File: config.mk
export PLATFORM = ihp-sg13g2
export DESIGN_NAME = alu_share_arbiter_flat
export DESIGN_NICKNAME = d
export VERILOG_FILES = /design/src/rtl/alu_share_arbiter_pkg.sv /design/src/rtl/alu_share_arbiter_if.sv /design/src/rtl/alu_share_arbiter_rr_pick.sv /design/src/rtl/alu_share_arbiter.sv /design/src/flat_wrapper.sv
export SDC_FILE = /design/constraint.sdc
export NUM_CORES = 1
export LEC_CHECK = 0
export BUFFER_PORTS_ARGS = -buffer_cell sg13g2_buf_2
export CORE_ASPECT_RATIO = 0.8
export CORE_UTILIZATION = 36
export DETAILED_ROUTE_END_ITERATION = 12
export GPL_TIMING_DRIVEN = 0
export PLACE_DENSITY_LB_ADDON = 0.15
export SLEW_MARGIN = 20
export SYNTH_ARGS = -nofsm -noshare
export SYNTH_HDL_FRONTEND = slang
export SYNTH_SLANG_ARGS = --single-unit
File: constraint.sdc
create_clock -name clk_i -period 6.3 [get_ports clk_i]
set_clock_uncertainty 0.05 [all_clocks]
set_input_delay 0.945 -clock clk_i [delete_from_list [all_inputs] [get_ports clk_i]]
set_output_delay 0.945 -clock clk_i [all_outputs]
set_load 0.03 [all_outputs]
File: src/rtl/alu_share_arbiter_pkg.sv
// Shared constants and types for the ALU-sharing arbiter: ALU op encoding
// and the transaction FSM state.
package alu_arb_pkg;

  localparam logic [1:0] ALUOP_ADD = 2'b00;
  localparam logic [1:0] ALUOP_SUB = 2'b01;
  localparam logic [1:0] ALUOP_OR  = 2'b10;
  localparam logic [1:0] ALUOP_ILL = 2'b11;

  typedef enum logic [1:0] {
    IDLE = 2'd0,
    EXEC = 2'd1,
    RESP = 2'd2
  } state_t;

  function automatic logic is_illegal(input logic [1:0] op);
    return op == ALUOP_ILL;
  endfunction

endpackage

File: src/rtl/alu_share_arbiter_if.sv
// Requester-side and ALU-side signals of the arbiter. The slave view belongs
// to the arbiter; the master view to the requesters plus the ALU beside it.
interface alu_share_arbiter_if #(
  parameter int NREQ = 2,
  parameter int W    = 32
);

  logic [NREQ-1:0]   req_i;
  logic [2*NREQ-1:0] aluop_i;
  logic [W*NREQ-1:0] src0_i;
  logic [W*NREQ-1:0] src1_i;
  logic [NREQ-1:0]   gnt_o;
  logic [NREQ-1:0]   done_o;
  logic [W-1:0]      result_o;
  logic              zero_o;
  logic              err_o;
  logic              busy_o;
  logic [1:0]        alu_aluop_o;
  logic [W-1:0]      alu_src0_o;
  logic [W-1:0]      alu_src1_o;
  logic [W-1:0]      alu_aluout_i;
  logic              alu_zero_i;

  modport slave (
    input  req_i, aluop_i, src0_i, src1_i, alu_aluout_i, alu_zero_i,
    output gnt_o, done_o, result_o, zero_o, err_o, busy_o,
           alu_aluop_o, alu_src0_o, alu_src1_o
  );

  modport master (
    output req_i, aluop_i, src0_i, src1_i, alu_aluout_i, alu_zero_i,
    input  gnt_o, done_o, result_o, zero_o, err_o, busy_o,
           alu_aluop_o, alu_src0_o, alu_src1_o
  );

endinterface

File: src/rtl/alu_share_arbiter_rr_pick.sv
// Combinational round-robin picker: first active request strictly after ptr,
// wrapping modulo NREQ, so ptr itself has the lowest priority.
module rr_pick #(
  parameter int NREQ = 2,
  parameter int PW   = 1
) (
  input  logic [NREQ-1:0] req,
  input  logic [PW-1:0]   ptr,
  output logic [NREQ-1:0] gnt,
  output logic [PW-1:0]   idx,
  output logic            any
);

  always_comb begin
    logic [PW-1:0] cand;
    // NOTE: every output and temporary gets a default before the search so
    // no path leaves a value unassigned, which would infer a latch.
    cand = '0;
    gnt  = '0;
    idx  = '0;
    any  = 1'b0;
    for (int i = 1; i <= NREQ; i++) begin
      cand = PW'((int'(ptr) + i) % NREQ);
      if (!any && req[cand]) begin
        any = 1'b1;
        idx = cand;
      end
    end
    if (any) gnt[idx] = 1'b1;
  end

endmodule

File: src/rtl/alu_share_arbiter.sv
// Shares one ALU between NREQ requesters: round-robin grant, op/operands
// latched at grant, registered result with a one-cycle done pulse.
module alu_share_arbiter
  import alu_arb_pkg::*;
#(
  parameter int NREQ = 2,
  parameter int W    = 32
) (
  input  logic             clk_i,
  input  logic             rst_i,
  alu_share_arbiter_if.slave bus
);

  localparam int PW = (NREQ > 1) ? $clog2(NREQ) : 1;

  state_t        state;
  logic [PW-1:0] ptr;
  logic [1:0]    op_q;
  logic [W-1:0]  src0_q;
  logic [W-1:0]  src1_q;

  logic [NREQ-1:0] pick_gnt;
  logic [PW-1:0]   pick_idx;
  logic            pick_any;

  logic [1:0]   op_arr   [NREQ];
  logic [W-1:0] src0_arr [NREQ];
  logic [W-1:0] src1_arr [NREQ];

  for (genvar n = 0; n < NREQ; n++) begin : g_unpack
    assign op_arr[n]   = bus.aluop_i[2*n +: 2];
    assign src0_arr[n] = bus.src0_i[W*n +: W];
    assign src1_arr[n] = bus.src1_i[W*n +: W];
  end

  rr_pick #(
    .NREQ (NREQ),
    .PW   (PW)
  ) u_pick (
    .req (bus.req_i),
    .ptr (ptr),
    .gnt (pick_gnt),
    .idx (pick_idx),
    .any (pick_any)
  );

  // The ALU only ever sees the latched registers, which are zero in IDLE.
  assign bus.alu_aluop_o = op_q;
  assign bus.alu_src0_o  = src0_q;
  assign bus.alu_src1_o  = src1_q;

  // NOTE: all state here uses non-blocking assignments so every register
  // samples pre-edge values, e.g. done_o takes the gnt_o of the EXEC cycle.
  always_ff @(posedge clk_i or posedge rst_i) begin
    if (rst_i) begin
      state        <= IDLE;
      ptr          <= PW'(NREQ - 1);
      op_q         <= ALUOP_ADD;
      src0_q       <= '0;
      src1_q       <= '0;
      bus.gnt_o    <= '0;
      bus.done_o   <= '0;
      bus.result_o <= '0;
      bus.zero_o   <= 1'b0;
      bus.err_o    <= 1'b0;
      bus.busy_o   <= 1'b0;
    end else begin
      case (state)
        IDLE: begin
          if (pick_any) begin
            ptr        <= pick_idx;
            op_q       <= op_arr[pick_idx];
            src0_q     <= src0_arr[pick_idx];
            src1_q     <= src1_arr[pick_idx];
            bus.gnt_o  <= pick_gnt;
            bus.busy_o <= 1'b1;
            state      <= EXEC;
          end
        end
        EXEC: begin
          bus.gnt_o    <= '0;
          bus.done_o   <= bus.gnt_o;
          bus.err_o    <= is_illegal(op_q);
          // An illegal op completes with a fixed result; the ALU output is ignored.
          bus.result_o <= is_illegal(op_q) ? '0 : bus.alu_aluout_i;
          bus.zero_o   <= is_illegal(op_q) ? 1'b1 : bus.alu_zero_i;
          state        <= RESP;
        end
        RESP: begin
          bus.done_o <= '0;
          bus.err_o  <= 1'b0;
          bus.busy_o <= 1'b0;
          op_q       <= ALUOP_ADD;
          src0_q     <= '0;
          src1_q     <= '0;
          state      <= IDLE;
        end
        default: state <= IDLE;
      endcase
    end
  end

endmodule
File: src/flat_wrapper.sv
// flat-port wrapper written by rule: the top's interface ports become plain ports
module alu_share_arbiter_flat import alu_arb_pkg::*;
#(
  parameter int NREQ = 2,
  parameter int W    = 32
)
  (clk_i, rst_i, bus_req_i, bus_aluop_i, bus_src0_i, bus_src1_i, bus_alu_aluout_i, bus_alu_zero_i, bus_gnt_o, bus_done_o, bus_result_o, bus_zero_o, bus_err_o, bus_busy_o, bus_alu_aluop_o, bus_alu_src0_o, bus_alu_src1_o);
  alu_share_arbiter_if #(.NREQ(NREQ), .W(W)) bus_i ();
  input  logic clk_i;
  input  logic rst_i;
  input wire logic [$bits(bus_i.req_i)-1:0] bus_req_i;
  input wire logic [$bits(bus_i.aluop_i)-1:0] bus_aluop_i;
  input wire logic [$bits(bus_i.src0_i)-1:0] bus_src0_i;
  input wire logic [$bits(bus_i.src1_i)-1:0] bus_src1_i;
  input wire logic [$bits(bus_i.alu_aluout_i)-1:0] bus_alu_aluout_i;
  input wire logic [$bits(bus_i.alu_zero_i)-1:0] bus_alu_zero_i;
  output wire logic [$bits(bus_i.gnt_o)-1:0] bus_gnt_o;
  output wire logic [$bits(bus_i.done_o)-1:0] bus_done_o;
  output wire logic [$bits(bus_i.result_o)-1:0] bus_result_o;
  output wire logic [$bits(bus_i.zero_o)-1:0] bus_zero_o;
  output wire logic [$bits(bus_i.err_o)-1:0] bus_err_o;
  output wire logic [$bits(bus_i.busy_o)-1:0] bus_busy_o;
  output wire logic [$bits(bus_i.alu_aluop_o)-1:0] bus_alu_aluop_o;
  output wire logic [$bits(bus_i.alu_src0_o)-1:0] bus_alu_src0_o;
  output wire logic [$bits(bus_i.alu_src1_o)-1:0] bus_alu_src1_o;
  assign bus_i.req_i = bus_req_i;
  assign bus_i.aluop_i = bus_aluop_i;
  assign bus_i.src0_i = bus_src0_i;
  assign bus_i.src1_i = bus_src1_i;
  assign bus_i.alu_aluout_i = bus_alu_aluout_i;
  assign bus_i.alu_zero_i = bus_alu_zero_i;
  assign bus_gnt_o = bus_i.gnt_o;
  assign bus_done_o = bus_i.done_o;
  assign bus_result_o = bus_i.result_o;
  assign bus_zero_o = bus_i.zero_o;
  assign bus_err_o = bus_i.err_o;
  assign bus_busy_o = bus_i.busy_o;
  assign bus_alu_aluop_o = bus_i.alu_aluop_o;
  assign bus_alu_src0_o = bus_i.alu_src0_o;
  assign bus_alu_src1_o = bus_i.alu_src1_o;
  alu_share_arbiter #(.NREQ(NREQ), .W(W)) u_core (.clk_i(clk_i), .rst_i(rst_i), .bus(bus_i));
endmodule
; After elaboration in Yosys (flattened, before gate mapping)
; Index checks and enable logic that the tools add are counted.
[totals]
inputBits = 169
ff_bits = 108
word_cells = 68
out_inout_bits = 105
[op_classes]
n_mux = 35
n_reduce_logical = 10
addsub = 2
n_eq_ne = 4
n_lt_le_gt_ge = 5
bitwise = 1
[op_table]
columns = op, n
row1 = $mux 32, 9
row2 = $pmux 32 s2, 2
row3 = $pmux 2 s2, 4
row4 = $mux 2, 6
row5 = $mux 1, 11
row6 = $lt 1x2->1 const B, 3
row7 = $reduce_and 2->1, 3
row8 = $reduce_bool 2->1, 3
row9 = $eq 2x2->1 const B, 2
row10 = $pmux 1 s2, 2
row11 = $add 1x1->1 const B, 2
row12 = $eq 2x1->1 const B, 1
row13 = $ge 2x2->1 const B, 1
row14 = $logic_and 1x1->1, 2
row15 = $logic_not 2->1, 1
row16 = $ne 2x1->1 const B, 1
row17 = $not 1->2, 1
row18 = $demux 1 s1, 1
row19 = $ge 1x1->1 const B, 1
row20 = $logic_not 1->1, 1

; Depth between registers and ports, before layout
; Gate-level depths: netlist (run 1).
[depth]
depth_word = 13
ltp_mapped = 7
mapped_depth_nobuf = 3

; Hierarchy
; From an unflattened synthesis (run 1), not the netlist that was laid out.
[unflattened]
cells_unflattened = 557
hier_area_um2 = 9414.8
[modules_own_cells]
columns = module, cells_each, instances, area_per_inst_um2, seq_area_each_um2
row1 = alu_share_arbiter, 551, 1, 9365.9, 5290.8
row2 = rr_pick, 6, 1, 49.0, 0.0

; Least setup slack after synthesis (run 1)
; OpenSTA, ideal clock, no wires.
[synth_timing]
kind = in2reg
startpoint = input bus_req_i[0]
endpoint = register u_core.src1_q[10] (netlist: u_core.bus.alu_src1_o[10])
setup_time_ns = 0.122
required_ns = 6.128
slack_ns = 4.645
n_path_buf = 4
path_stages = 7
t_arrival_ns = 1.483
cell_sequence = buf_4 nand2b_1 buf_2 buf_8 buf_4 nand4_1 nand3_1
[synth_via]
elab_chain_cells = 12
word_cells_on_any_way = 18
cone_classes = eq/ne: 1 / mux: 13 / bitwise: 1 / reduce/logical: 3
[synth_rtl]
columns = element, line_no
row1 = from (decl), flat_wrapper.sv:11  ; input wire logic [$bits(bus_i.req_i)-1:0] bus_req_i;
row2 = $mux 1 (not written as such) (2 in a row), alu_share_arbiter_rr_pick.sv:24  ; if (!any && req[cand]) begin
row3 = $mux 1, alu_share_arbiter_rr_pick.sv:24
row4 = $logic_not 1->1, alu_share_arbiter_rr_pick.sv:24
row5 = $logic_and 1x1->1, alu_share_arbiter_rr_pick.sv:24
row6 = $mux 1, alu_share_arbiter_rr_pick.sv:24
row7 = $not 1->2 (not written as such), alu_share_arbiter.sv:74  ; src1_q <= src1_arr[pick_idx];
row8 = $mux 32 (not written as such) (3 in a row), alu_share_arbiter.sv:74
row9 = $mux 32, alu_share_arbiter.sv:70  ; if (pick_any) begin
row10 = $pmux 32 s2, alu_share_arbiter.sv:68  ; case (state)
row11 = to (signal assigned), alu_share_arbiter.sv:74
row12 = to (decl), alu_share_arbiter.sv:20  ; logic [W-1:0] src1_q;
; Parallel ways exist; a longest one is shown, timed or not. The select of a mux whose other input is x is not followed.
; A chain may end at the register's enable or synchronous reset.

; Worst setup path after layout (run 1)
[layout_timing]
startpoint = input bus_req_i[0]
endpoint = register u_core.src1_q[1] (netlist: u_core.bus.alu_src1_o[1])
; Same word-level chain as after synthesis.

==> results of run 1 <==
[cells in the mapped netlist (all sizes together)]
library cell,n
nand3,67
and2,4
nor2b,1
nand4,132
and3,1
nor3,2
nand2b,3
nand2,35
a21oi,7
or2,2
nor2,3
dfrbpq,108
buf,70
o21ai,104
inv,38
[cell type report]
class / instances / area, µm²
fillers: 1560 / 12810
clock buffers: 17 / 749.3
clock inverters: 4 / 21.77
multi-input cells: 361 / 3469
flip-flops and latches: 108 / 5291
inverters: 38 / 206.8
plain buffers: 70 / 987.0
repair buffers: 356 / 3075
[tightest hold or removal path, cell delays in order (launching register included)]
cell and delay (ns):
dfrbpq_1 0.18, nand2_1 0.04, o21ai_1 0.04
[path summary, 6_finish.rpt]
path,slack [ns],to,cells past startpoint
max,4.31,u_core.bus.alu_src1_o[1]$_DFFE_PP0P_,9
min,0.23,u_core.bus.result_o[6]$_DFFE_PP0P_,2
max reg2reg,4.60,u_core.bus.alu_src0_o[30]$_DFFE_PP0P_,9
min reg2reg,0.23,u_core.bus.result_o[6]$_DFFE_PP0P_,2
max in group asynchronous,4.42,u_core.bus.result_o[20]$_DFFE_PP0P_,6
min in group asynchronous,1.14,u_core.bus.alu_src0_o[5]$_DFFE_PP0P_,4
[logic make-up (layout without fill, tap and decap cells)]
logic type             after synthesis  in the layout
DFF                                108            108
buffers and inverters              108            485
AOI/OAI and AO/OA                  111            111
and+or+nand+nor                    250            250
[flip-flops by register name, indices dropped and copies added (netlist names)]
signal	flops
u_core.state	2
u_core.bus.alu_aluop_o	2
u_core.ptr	1
u_core.bus.alu_src1_o	32
u_core.bus.alu_src0_o	32
u_core.bus.done_o	2
u_core.bus.gnt_o	2
u_core.bus.err_o	1
u_core.bus.busy_o	1
u_core.bus.zero_o	1
u_core.bus.result_o	32
[where the power goes]
group,internal [mW],switching [mW]
combinational,0.518,0.829
clock,0.382,0.202
sequential,1.35,0.100
total,2.25,1.13
[routing by layer]
| layer | global-route usage [%] | vias up |
|---|---|---|
| Metal1 | - | 2962 |
| Metal2 | 24.38 | 2726 |
| Metal3 | 17.61 | 132 |
| Metal4 | 0.02165 | 2 |
| Metal5 | 0 | - |
==> impl_results.md, run 1 <==
- Status: finished with violations
- Failing checks: fanout limit
- Metal3 wire len: 14.91 mm
- Cells after Synth: 577
- Hold Crit Start: u_core.bus.result_o[6]$_DFFE_PP0P_
- Clock Tree Buf Depth: 2
- Count of final setup violators: 0
- Worst path required time: 6.43 ns
- Synth area leader: dfrbpq_1
- Placed cell area: 13,030 µm²
- CP Class: input port to flop
- Simple-gate share of the synthesized area: 24.74%
- Largest family of logic cells by synthesized area: simple AND/OR/NAND/NOR gates
- Max_cap viols: 0
- Post-synthesis mux area share: 0%
- Worst slew pin tran: 0.2864 ns
- Fin. Hold Viols: 0
- RD Place Congestion: 0.5918
- CP max FO: 8
- Dpl hpwl: 26.27 mm
- Crit path max-delay family: buffers and inverters
- Clock latency on the worst-skew pair: 0.30 ns
- Compound-cell area share of the yosys netlist: 10.12%
- Sequential fraction of the synthesis area: 53.15%
- Min cycle time layout: 1.994 ns
- Syn_nets: 746
- Hold_buf cts: 0
- Layout Utilization: 51.85%
- 1st-iter DRT viols: 387
- Grt total ovfl: 0
- Unrepaired setup endpoints after global routing: false
- Starting Density: 37.40%
- # nets final: 1,121
- Power consumption: 3.383 mW
- Worst r2r src: u_core.state[1]$_DFFE_PP0P_
- Synthesized flop and latch total: 108
- Layout cell share with drive strength beyond 1: 35.74%
- Global-route wire length before repair: 47.25 mm
- Largest net degree at the start of global routing: 17
- Most frequent cells in the layout: buf_2 (288), nand4_1 (132), dfrbpq_1 (108)
- Max-fanout violation count: 1
- Max_slew headroom: 88.58%
- Pre-Repair DR Iteration Count: 4
- CTS root buf: buf_8
- Synthesis-to-layout area growth: 38.64%
- Tap Cells: 0
- Yosys warns: 1
- CTS resizes: 0
- Startpoint types: input port
- Setup ws final: 4.306 ns
- Unique masters post-synth: 23
- Non-Filler Instances: 954
- Vias in the first global route: 6,333
- Core Rows: 38
- Final period utilization: 31.64%
- Clock buffer count from CTS: 17
- Cell Chain, Critical Path: buf_4 -> nand2b_1 -> buf_2 -> buf_8 -> buf_1 -> buf_4 -> buf_1 -> nand4_1 -> nand3_1
- Final TNS setup: 0 ns
- Ranking of synthesized cells by area: dfrbpq_1 (53%), nand4_1 (14%), o21ai_1 (9.5%)
- Worst path slowest cell: buf_1
- Wl on Metal2: 16.28 mm
- I/O Pins: 274
- Final Max Tran Viols: 0
- PD cells: 245.1 nW/µm²
- WHS: 0.2327 ns
- Post-synth top area share: 53.15%
- DRC Markers: 0
- Post-Syn Area: 9954 µm²
- Drt total wl: 31.88 mm
- Slowest stage delay, CP: 0.20 ns
- Buf/Inv on CP: 6
- Core Area: 26,610 µm²
- Die ar.: 40,590 µm²
- CP Capture Type: flop
- Most common cell after layout, fill and taps aside: buf_2
- DR WL Metal4: 683 µm
- Detailed-route via count: 5,822
- Diode count: 0
- Avg WL per Cell: 33.41 µm
- CTS tree: done
- HP Class: flop to flop
- Top sig layer: Metal5
- Via density: 6.103
- Worst Path Arrival: 2.12 ns
- Initial antenna violation count: 0
- Die Wd: 220.9 µm
- Inst Count DP: 933
- Crit path launch: bus_req_i[0]
- Clock Sinks: 108
- Post-CTS setup buffer count: 0
- H-tree Lvls: 4
- Fmax: 0.5016 GHz
- Worst-path clk slew: 0.03 ns
- PortBufs: 271
- Xor and xnor area share after synthesis: 0%
- Place WS: 4.042 ns
- Antenna viol nets, final: 0
- Post-Layout Inst Area: 13,800 µm²
- Total track usage: 10.35%
- Static Leak: 892.9 nW
- Avg Cell Area, Syn: 17.25 µm²
- Die height: 183.7 µm
- Maximum vdd drop: 6.746 mV
(Power assumes the default switching activity.)
==> run 2, diff against run 1 <==
==> constraint.sdc (replaced) <==
create_clock -name clk_i -period 1.7 [get_ports clk_i]
set_clock_uncertainty 0.05 [all_clocks]
set_input_delay 0.255 -clock clk_i [delete_from_list [all_inputs] [get_ports clk_i]]
set_output_delay 0.255 -clock clk_i [all_outputs]
set_load 0.03 [all_outputs]
==> run 2 against run 1 <==
Against the previous run: the flow still finishes with violations (fanout limit); clock power increased to 3.7 times the previous value; final area about the same; utilization about the same; non-clock buffer count unchanged; combinational power increased to 3.7 times the previous value; clock-buffer cell count unchanged; sequential power increased to 3.7 times the previous value; power increased to 3.7 times the previous value; sequential cell count unchanged; die area unchanged; cell count unchanged; highest routed layer unchanged.
==> impl_results.md, run 2 (synthesized netlist as in run 1, its figures left out) <==
- Post-Layout Inst Area: 13,810 µm²
- Starting Density: 37.40%
- 1st-iter DRT viols: 288
- Inst Count DP: 933
- Die Wd: 220.9 µm
- Largest net degree at the start of global routing: 17
- Unrepaired setup endpoints after global routing: false
- Maximum vdd drop: 11.09 mV
- Vias in the first global route: 6,404
- Antenna viol nets, final: 0
- Drt total wl: 32.59 mm
- Count of final setup violators: 0
- Non-Filler Instances: 954
- Final TNS setup: 0 ns
- Fillers: 1,568
- CTS root buf: buf_8
- RD Place Congestion: 0.6049
- DRC Markers: 0
- H-tree Lvls: 4
- Most common cell after layout, fill and taps aside: buf_2
- Hold_buf cts: 0
- Placed cell area: 13,030 µm²
- Final period utilization: 91.59%
- Max_cap viols: 0
- Worst path required time: 1.83 ns
- Worst Path Arrival: 1.69 ns
- CP max FO: 8
- Diode count: 0
- Avg WL per Cell: 34.16 µm
- Die height: 183.7 µm
- Fin. Hold Viols: 0
- Via density: 6.197
- Worst slew pin tran: 0.2605 ns
- Initial antenna violation count: 0
- Static Leak: 893.8 nW
- Total track usage: 10.55%
- Pre-Repair DR Iteration Count: 4
- PortBufs: 271
- Global-route wire length before repair: 48.27 mm
- HP Class: input port to flop
- CTS tree: done
- Layout cell share with drive strength beyond 1: 36.37%
- # nets final: 1,121
- Grt total ovfl: 0
- Core Rows: 38
- Final Max Tran Viols: 0
- Max_slew headroom: 89.61%
- Most frequent cells in the layout: buf_2 (293), nand4_1 (132), dfrbpq_1 (108)
- Core Area: 26,610 µm²
- Clock buffer count from CTS: 17
- Dpl hpwl: 26.63 mm
- Die ar.: 40,590 µm²
- Clock latency on the worst-skew pair: 0.30 ns
- Max-fanout violation count: 1
- Worst-path clk slew: 0.03 ns
- WHS: 0.07906 ns
- Status: finished with violations
- Clock Tree Buf Depth: 2
- Detailed-route via count: 5,912
- CP Class: flop to flop
- PD cells: 909.1 nW/µm²
- I/O Pins: 274
- Tap Cells: 0
- Failing checks: fanout limit
- Synthesis-to-layout area growth: 38.75%
- CP Capture Type: flop
- Layout Utilization: 51.90%
- Clock Sinks: 108
- Fmax: 0.6422 GHz
- Startpoint types: flop
- Min cycle time layout: 1.557 ns
[run 2: timing repair]
item	4_1_cts	5_1_grt
endpoints found under the setup margin	20	64
setup buffers	0	0
gates resized for setup	2	3
[run 2: per-layer routing]
metal / GRT usage (%) / up-vias / routed length, µm
Metal1: - / 2958 / -
Metal2: 24.47 / 2766 / 16260
Metal5: 0 / - / 12
Metal3: 18.13 / 186 / 15320
Metal4: 0.1624 / 2 / 997
[run 2: path summary, 6_finish.rpt]
path / cells after the start / end / slack [ns] / start
max: 9 / u_core.bus.alu_src0_o[27]$_DFFE_PP0P_ / 0.14 / u_core.state[0]$_DFFE_PP0P_
max in group asynchronous: 5 / u_core.bus.result_o[28]$_DFFE_PP0P_ / 0.66 / rst_i
min: 3 / u_core.bus.result_o[0]$_DFFE_PP0P_ / 0.08 / bus_alu_aluout_i[0]
max reg2reg: 9 / u_core.bus.alu_src0_o[27]$_DFFE_PP0P_ / 0.14 / u_core.state[0]$_DFFE_PP0P_
min in group asynchronous: 4 / u_core.bus.result_o[4]$_DFFE_PP0P_ / 0.41 / rst_i
min reg2reg: 2 / u_core.bus.result_o[19]$_DFFE_PP0P_ / 0.23 / u_core.bus.result_o[19]$_DFFE_PP0P_
[run 2: critical path, cell delays in order, from the launching register on]
cell and delay (ns):
dfrbpq_1 0.19, buf_4 0.09, buf_2 0.15, nor2_2 0.12, buf_4 0.13, buf_2 0.16, buf_8 0.12, buf_1 0.19
nand4_1 0.18, nand3_1 0.07
[run 2: per-stage QoR]
| stage | power, mW | worst slack (ns) |
|---|---|---|
| 2_1_floorplan | 8.422 | 0.2415 |
| 3_3_place_gp | 10.04 | -0.2483 |
| 3_5_place_dp | 10.42 | -0.05328 |
| 4_1_cts | 12.62 | 0.005111 |
| 6_report | 12.56 | 0.1430 |
| 5_1_grt | 13.17 | 0.03658 |
[run 2: cell type report]
type                       count  area (µm²)  area share (%)
buffer                        70       987.0           7.147
sequential                   108        5291           38.31
clock inverter                 4       21.77          0.1576
inverter                      38       208.7           1.511
timing repair buffer         356        3084           22.33
clock buffer                  17       749.3           5.426
multi-input combinational    361        3469           25.12
[run 2: power by group]
part	internal, mW	switching [mW]
Clock	1.42	0.747
Sequential	5.00	0.371
Combinational	1.93	3.09
Total	8.35	4.21
==> run 3, diff against run 2 <==
--- a/config.mk
+++ b/config.mk
@@ -6,7 +6,6 @@
 export NUM_CORES = 1
 export LEC_CHECK = 0
 export BUFFER_PORTS_ARGS = -buffer_cell sg13g2_buf_2
-export CORE_ASPECT_RATIO = 0.8
 export CORE_UTILIZATION = 36
 export DETAILED_ROUTE_END_ITERATION = 12
 export GPL_TIMING_DRIVEN = 0
==> run 3 against run 2 <==
Against the previous run: the run still ends with fanout limit unresolved; clock power about the same; critical endpoint is now u_core.bus.result_o[25]$_DFFE_PP0P_; global-route usage decreased by 0.27 points; largest power group unchanged; sequential power about the same; clock-buffer cell count unchanged; first-iteration DRC count increased by 8.7%; largest cell class unchanged; via count decreased by 0.15%; worst setup slack got worse by 0.0096 ns; critical path type unchanged; register-to-register slack about the same.
==> impl_results.md, run 3 (synthesized netlist as in run 1, its figures left out) <==
- Synthesis-to-layout area growth: 38.68%
- Vias in the first global route: 6,281
- HP Class: input port to flop
- Clock Tree Buf Depth: 2
- Max_cap viols: 0
- Status: finished with violations
- Setup ws final: 0.1334 ns
- Slowest stage delay, CP: 0.20 ns
- 1st-iter DRT viols: 313
- Worst path slowest cell: dfrbpq_1
- Static Leak: 910.7 nW
- I/O Pins: 274
- Most frequent cells in the layout: buf_2 (293), nand4_1 (132), dfrbpq_1 (108)
- Hold depth: 3
- Count of final setup violators: 0
- Avg WL per Cell: 33.18 µm
- Core Rows: 43
- Total track usage: 10.28%
- Starting Density: 36.98%
- Max-fanout violation count: 1
- CP max FO: 8
- Switching pwr: 4.154 mW
- Tap Cells: 0
- Worst slew pin tran: 0.2510 ns
- Cells on worst reg2reg path: 10
- Part of the power in combinational logic: 39.8%
- PD cells: 905.7 nW/µm²
- CP Capture Type: flop
- Die ar.: 40,510 µm²
- Maximum vdd drop: 13.25 mV
- Post-CTS setup buffer count: 0
- Worst-path clk slew: 0.03 ns
- Core Area: 26,920 µm²
- Worst path required time: 1.81 ns
- Clock Sinks: 108
- CTS root buf: buf_8
- Clk pwr share: 17.3%
- PortBufs: 271
- Min cycle time layout: 1.567 ns
- Flop pwr share: 42.9%
- Worst Path Arrival: 1.68 ns
- WHS: 0.07797 ns
- DRC Markers: 0
- Max_slew headroom: 89.99%
- Final period utilization: 92.15%
- Largest net degree at the start of global routing: 17
- CP Class: flop to flop
- Detailed-route via count: 5,903
- Dpl hpwl: 26.21 mm
- CTS tree: done
- Failing checks: fanout limit
- Startpoint types: flop
- Fmax: 0.6383 GHz
- Via density: 6.194
- Final Max Tran Viols: 0
- Die Wd: 201.3 µm
- Sw Share: 33.23%
- Antenna viol nets, final: 0
- Diode count: 0
- Global-route wire length before repair: 46.31 mm
- Unrepaired setup endpoints after global routing: false
- Layout cell share with drive strength beyond 1: 36.41%
- H-tree Lvls: 4
- # nets final: 1,120
- Initial antenna violation count: 0
- Die height: 201.3 µm
- Clock buffer count from CTS: 17
- RD Place Congestion: 0.5954
- Clock latency on the worst-skew pair: 0.30 ns
- Place WS: -0.05423 ns
- Fin. Hold Viols: 0
- Drt total wl: 31.62 mm
- Pre-Repair DR Iteration Count: 5
- Most common cell after layout, fill and taps aside: buf_2
- Grt total ovfl: 0
- Internal: 8.347 mW
- Cell Chain, Critical Path: buf_16 -> buf_2 -> nand2b_2 -> buf_8 -> buf_1 -> or2_1 -> buf_8 -> buf_16 -> buf_1 -> o21ai_1
## run 3: routing by layer
layer | global-route usage (%) | routed length, µm
Metal2 | 25.18 | 16040
Metal3 | 16.45 | 14310
Metal4 | 0.3861 | 1279
Metal5 | 0 | 0
## run 3: critical path, delay by kind of cell (launching register included)
| family | cells | cell delay, ns |
|---|---|---|
| AOI/OAI and AO/OA | 1 | 0.12 |
| and+or+nand+nor | 2 | 0.30 |
| buffers and inverters | 7 | 0.76 |
| DFF | 1 | 0.20 |
## run 3: power by group through the flow
stage | clock network [mW] | logic, mW | registers, mW
CTS | 2.20 | 4.98 | 5.37
global route | 2.29 | 5.37 | 5.45
global placement | 0 | 4.64 | 5.37
finish | 2.16 | 4.97 | 5.37
detailed placement | 0 | 4.97 | 5.40
floorplan | 0 | 2.12 | 6.31
## run 3: area by class of cell
cell class | count | area [µm²]
multi-input cells | 361 | 3469
clock buffers | 17 | 749.3
fillers | 1591 | 13110
inverters | 38 | 208.7
flip-flops and latches | 108 | 5291
plain buffers | 70 | 987.0
repair buffers | 355 | 3077
clock inverters | 4 | 21.77
## run 3: path summary, 6_finish.rpt
kind	endpoint	from	slack, ns
setup / recovery	u_core.bus.result_o[25]$_DFFE_PP0P_	u_core.state[1]$_DFFE_PP0P_	0.13
hold / removal	u_core.bus.result_o[16]$_DFFE_PP0P_	bus_alu_aluout_i[16]	0.08
setup reg to reg	u_core.bus.result_o[25]$_DFFE_PP0P_	u_core.state[1]$_DFFE_PP0P_	0.13
hold reg to reg	u_core.bus.result_o[3]$_DFFE_PP0P_	u_core.bus.result_o[3]$_DFFE_PP0P_	0.23
max in group asynchronous	u_core.bus.alu_src1_o[14]$_DFFE_PP0P_	rst_i	0.32
min in group asynchronous	u_core.ptr$_DFFE_PP1P_	rst_i	0.30
## run 3: stage by stage
step / utilization [%] / power (mW) / TNS [ns] / area (µm²) / instances
4_1_cts: 51.26 / 12.55 / 0 / 13800 / 953
5_1_grt: 51.28 / 13.10 / 0 / 13800 / 953
2_1_floorplan: - / 8.422 / 0 / 9956 / 577
6_report: 51.28 / 12.50 / 0 / 13800 / 953
3_5_place_dp: 48.39 / 10.37 / -0.8075 / 13020 / 932
3_3_place_gp: 46.12 / 10.01 / -21.71 / 12410 / 848
## run 3: repair_timing
item | in CTS | in global routing
resized for setup | 2 | 3
hold buffers | 0 | 0
endpoints found under the setup margin | 46 | 62
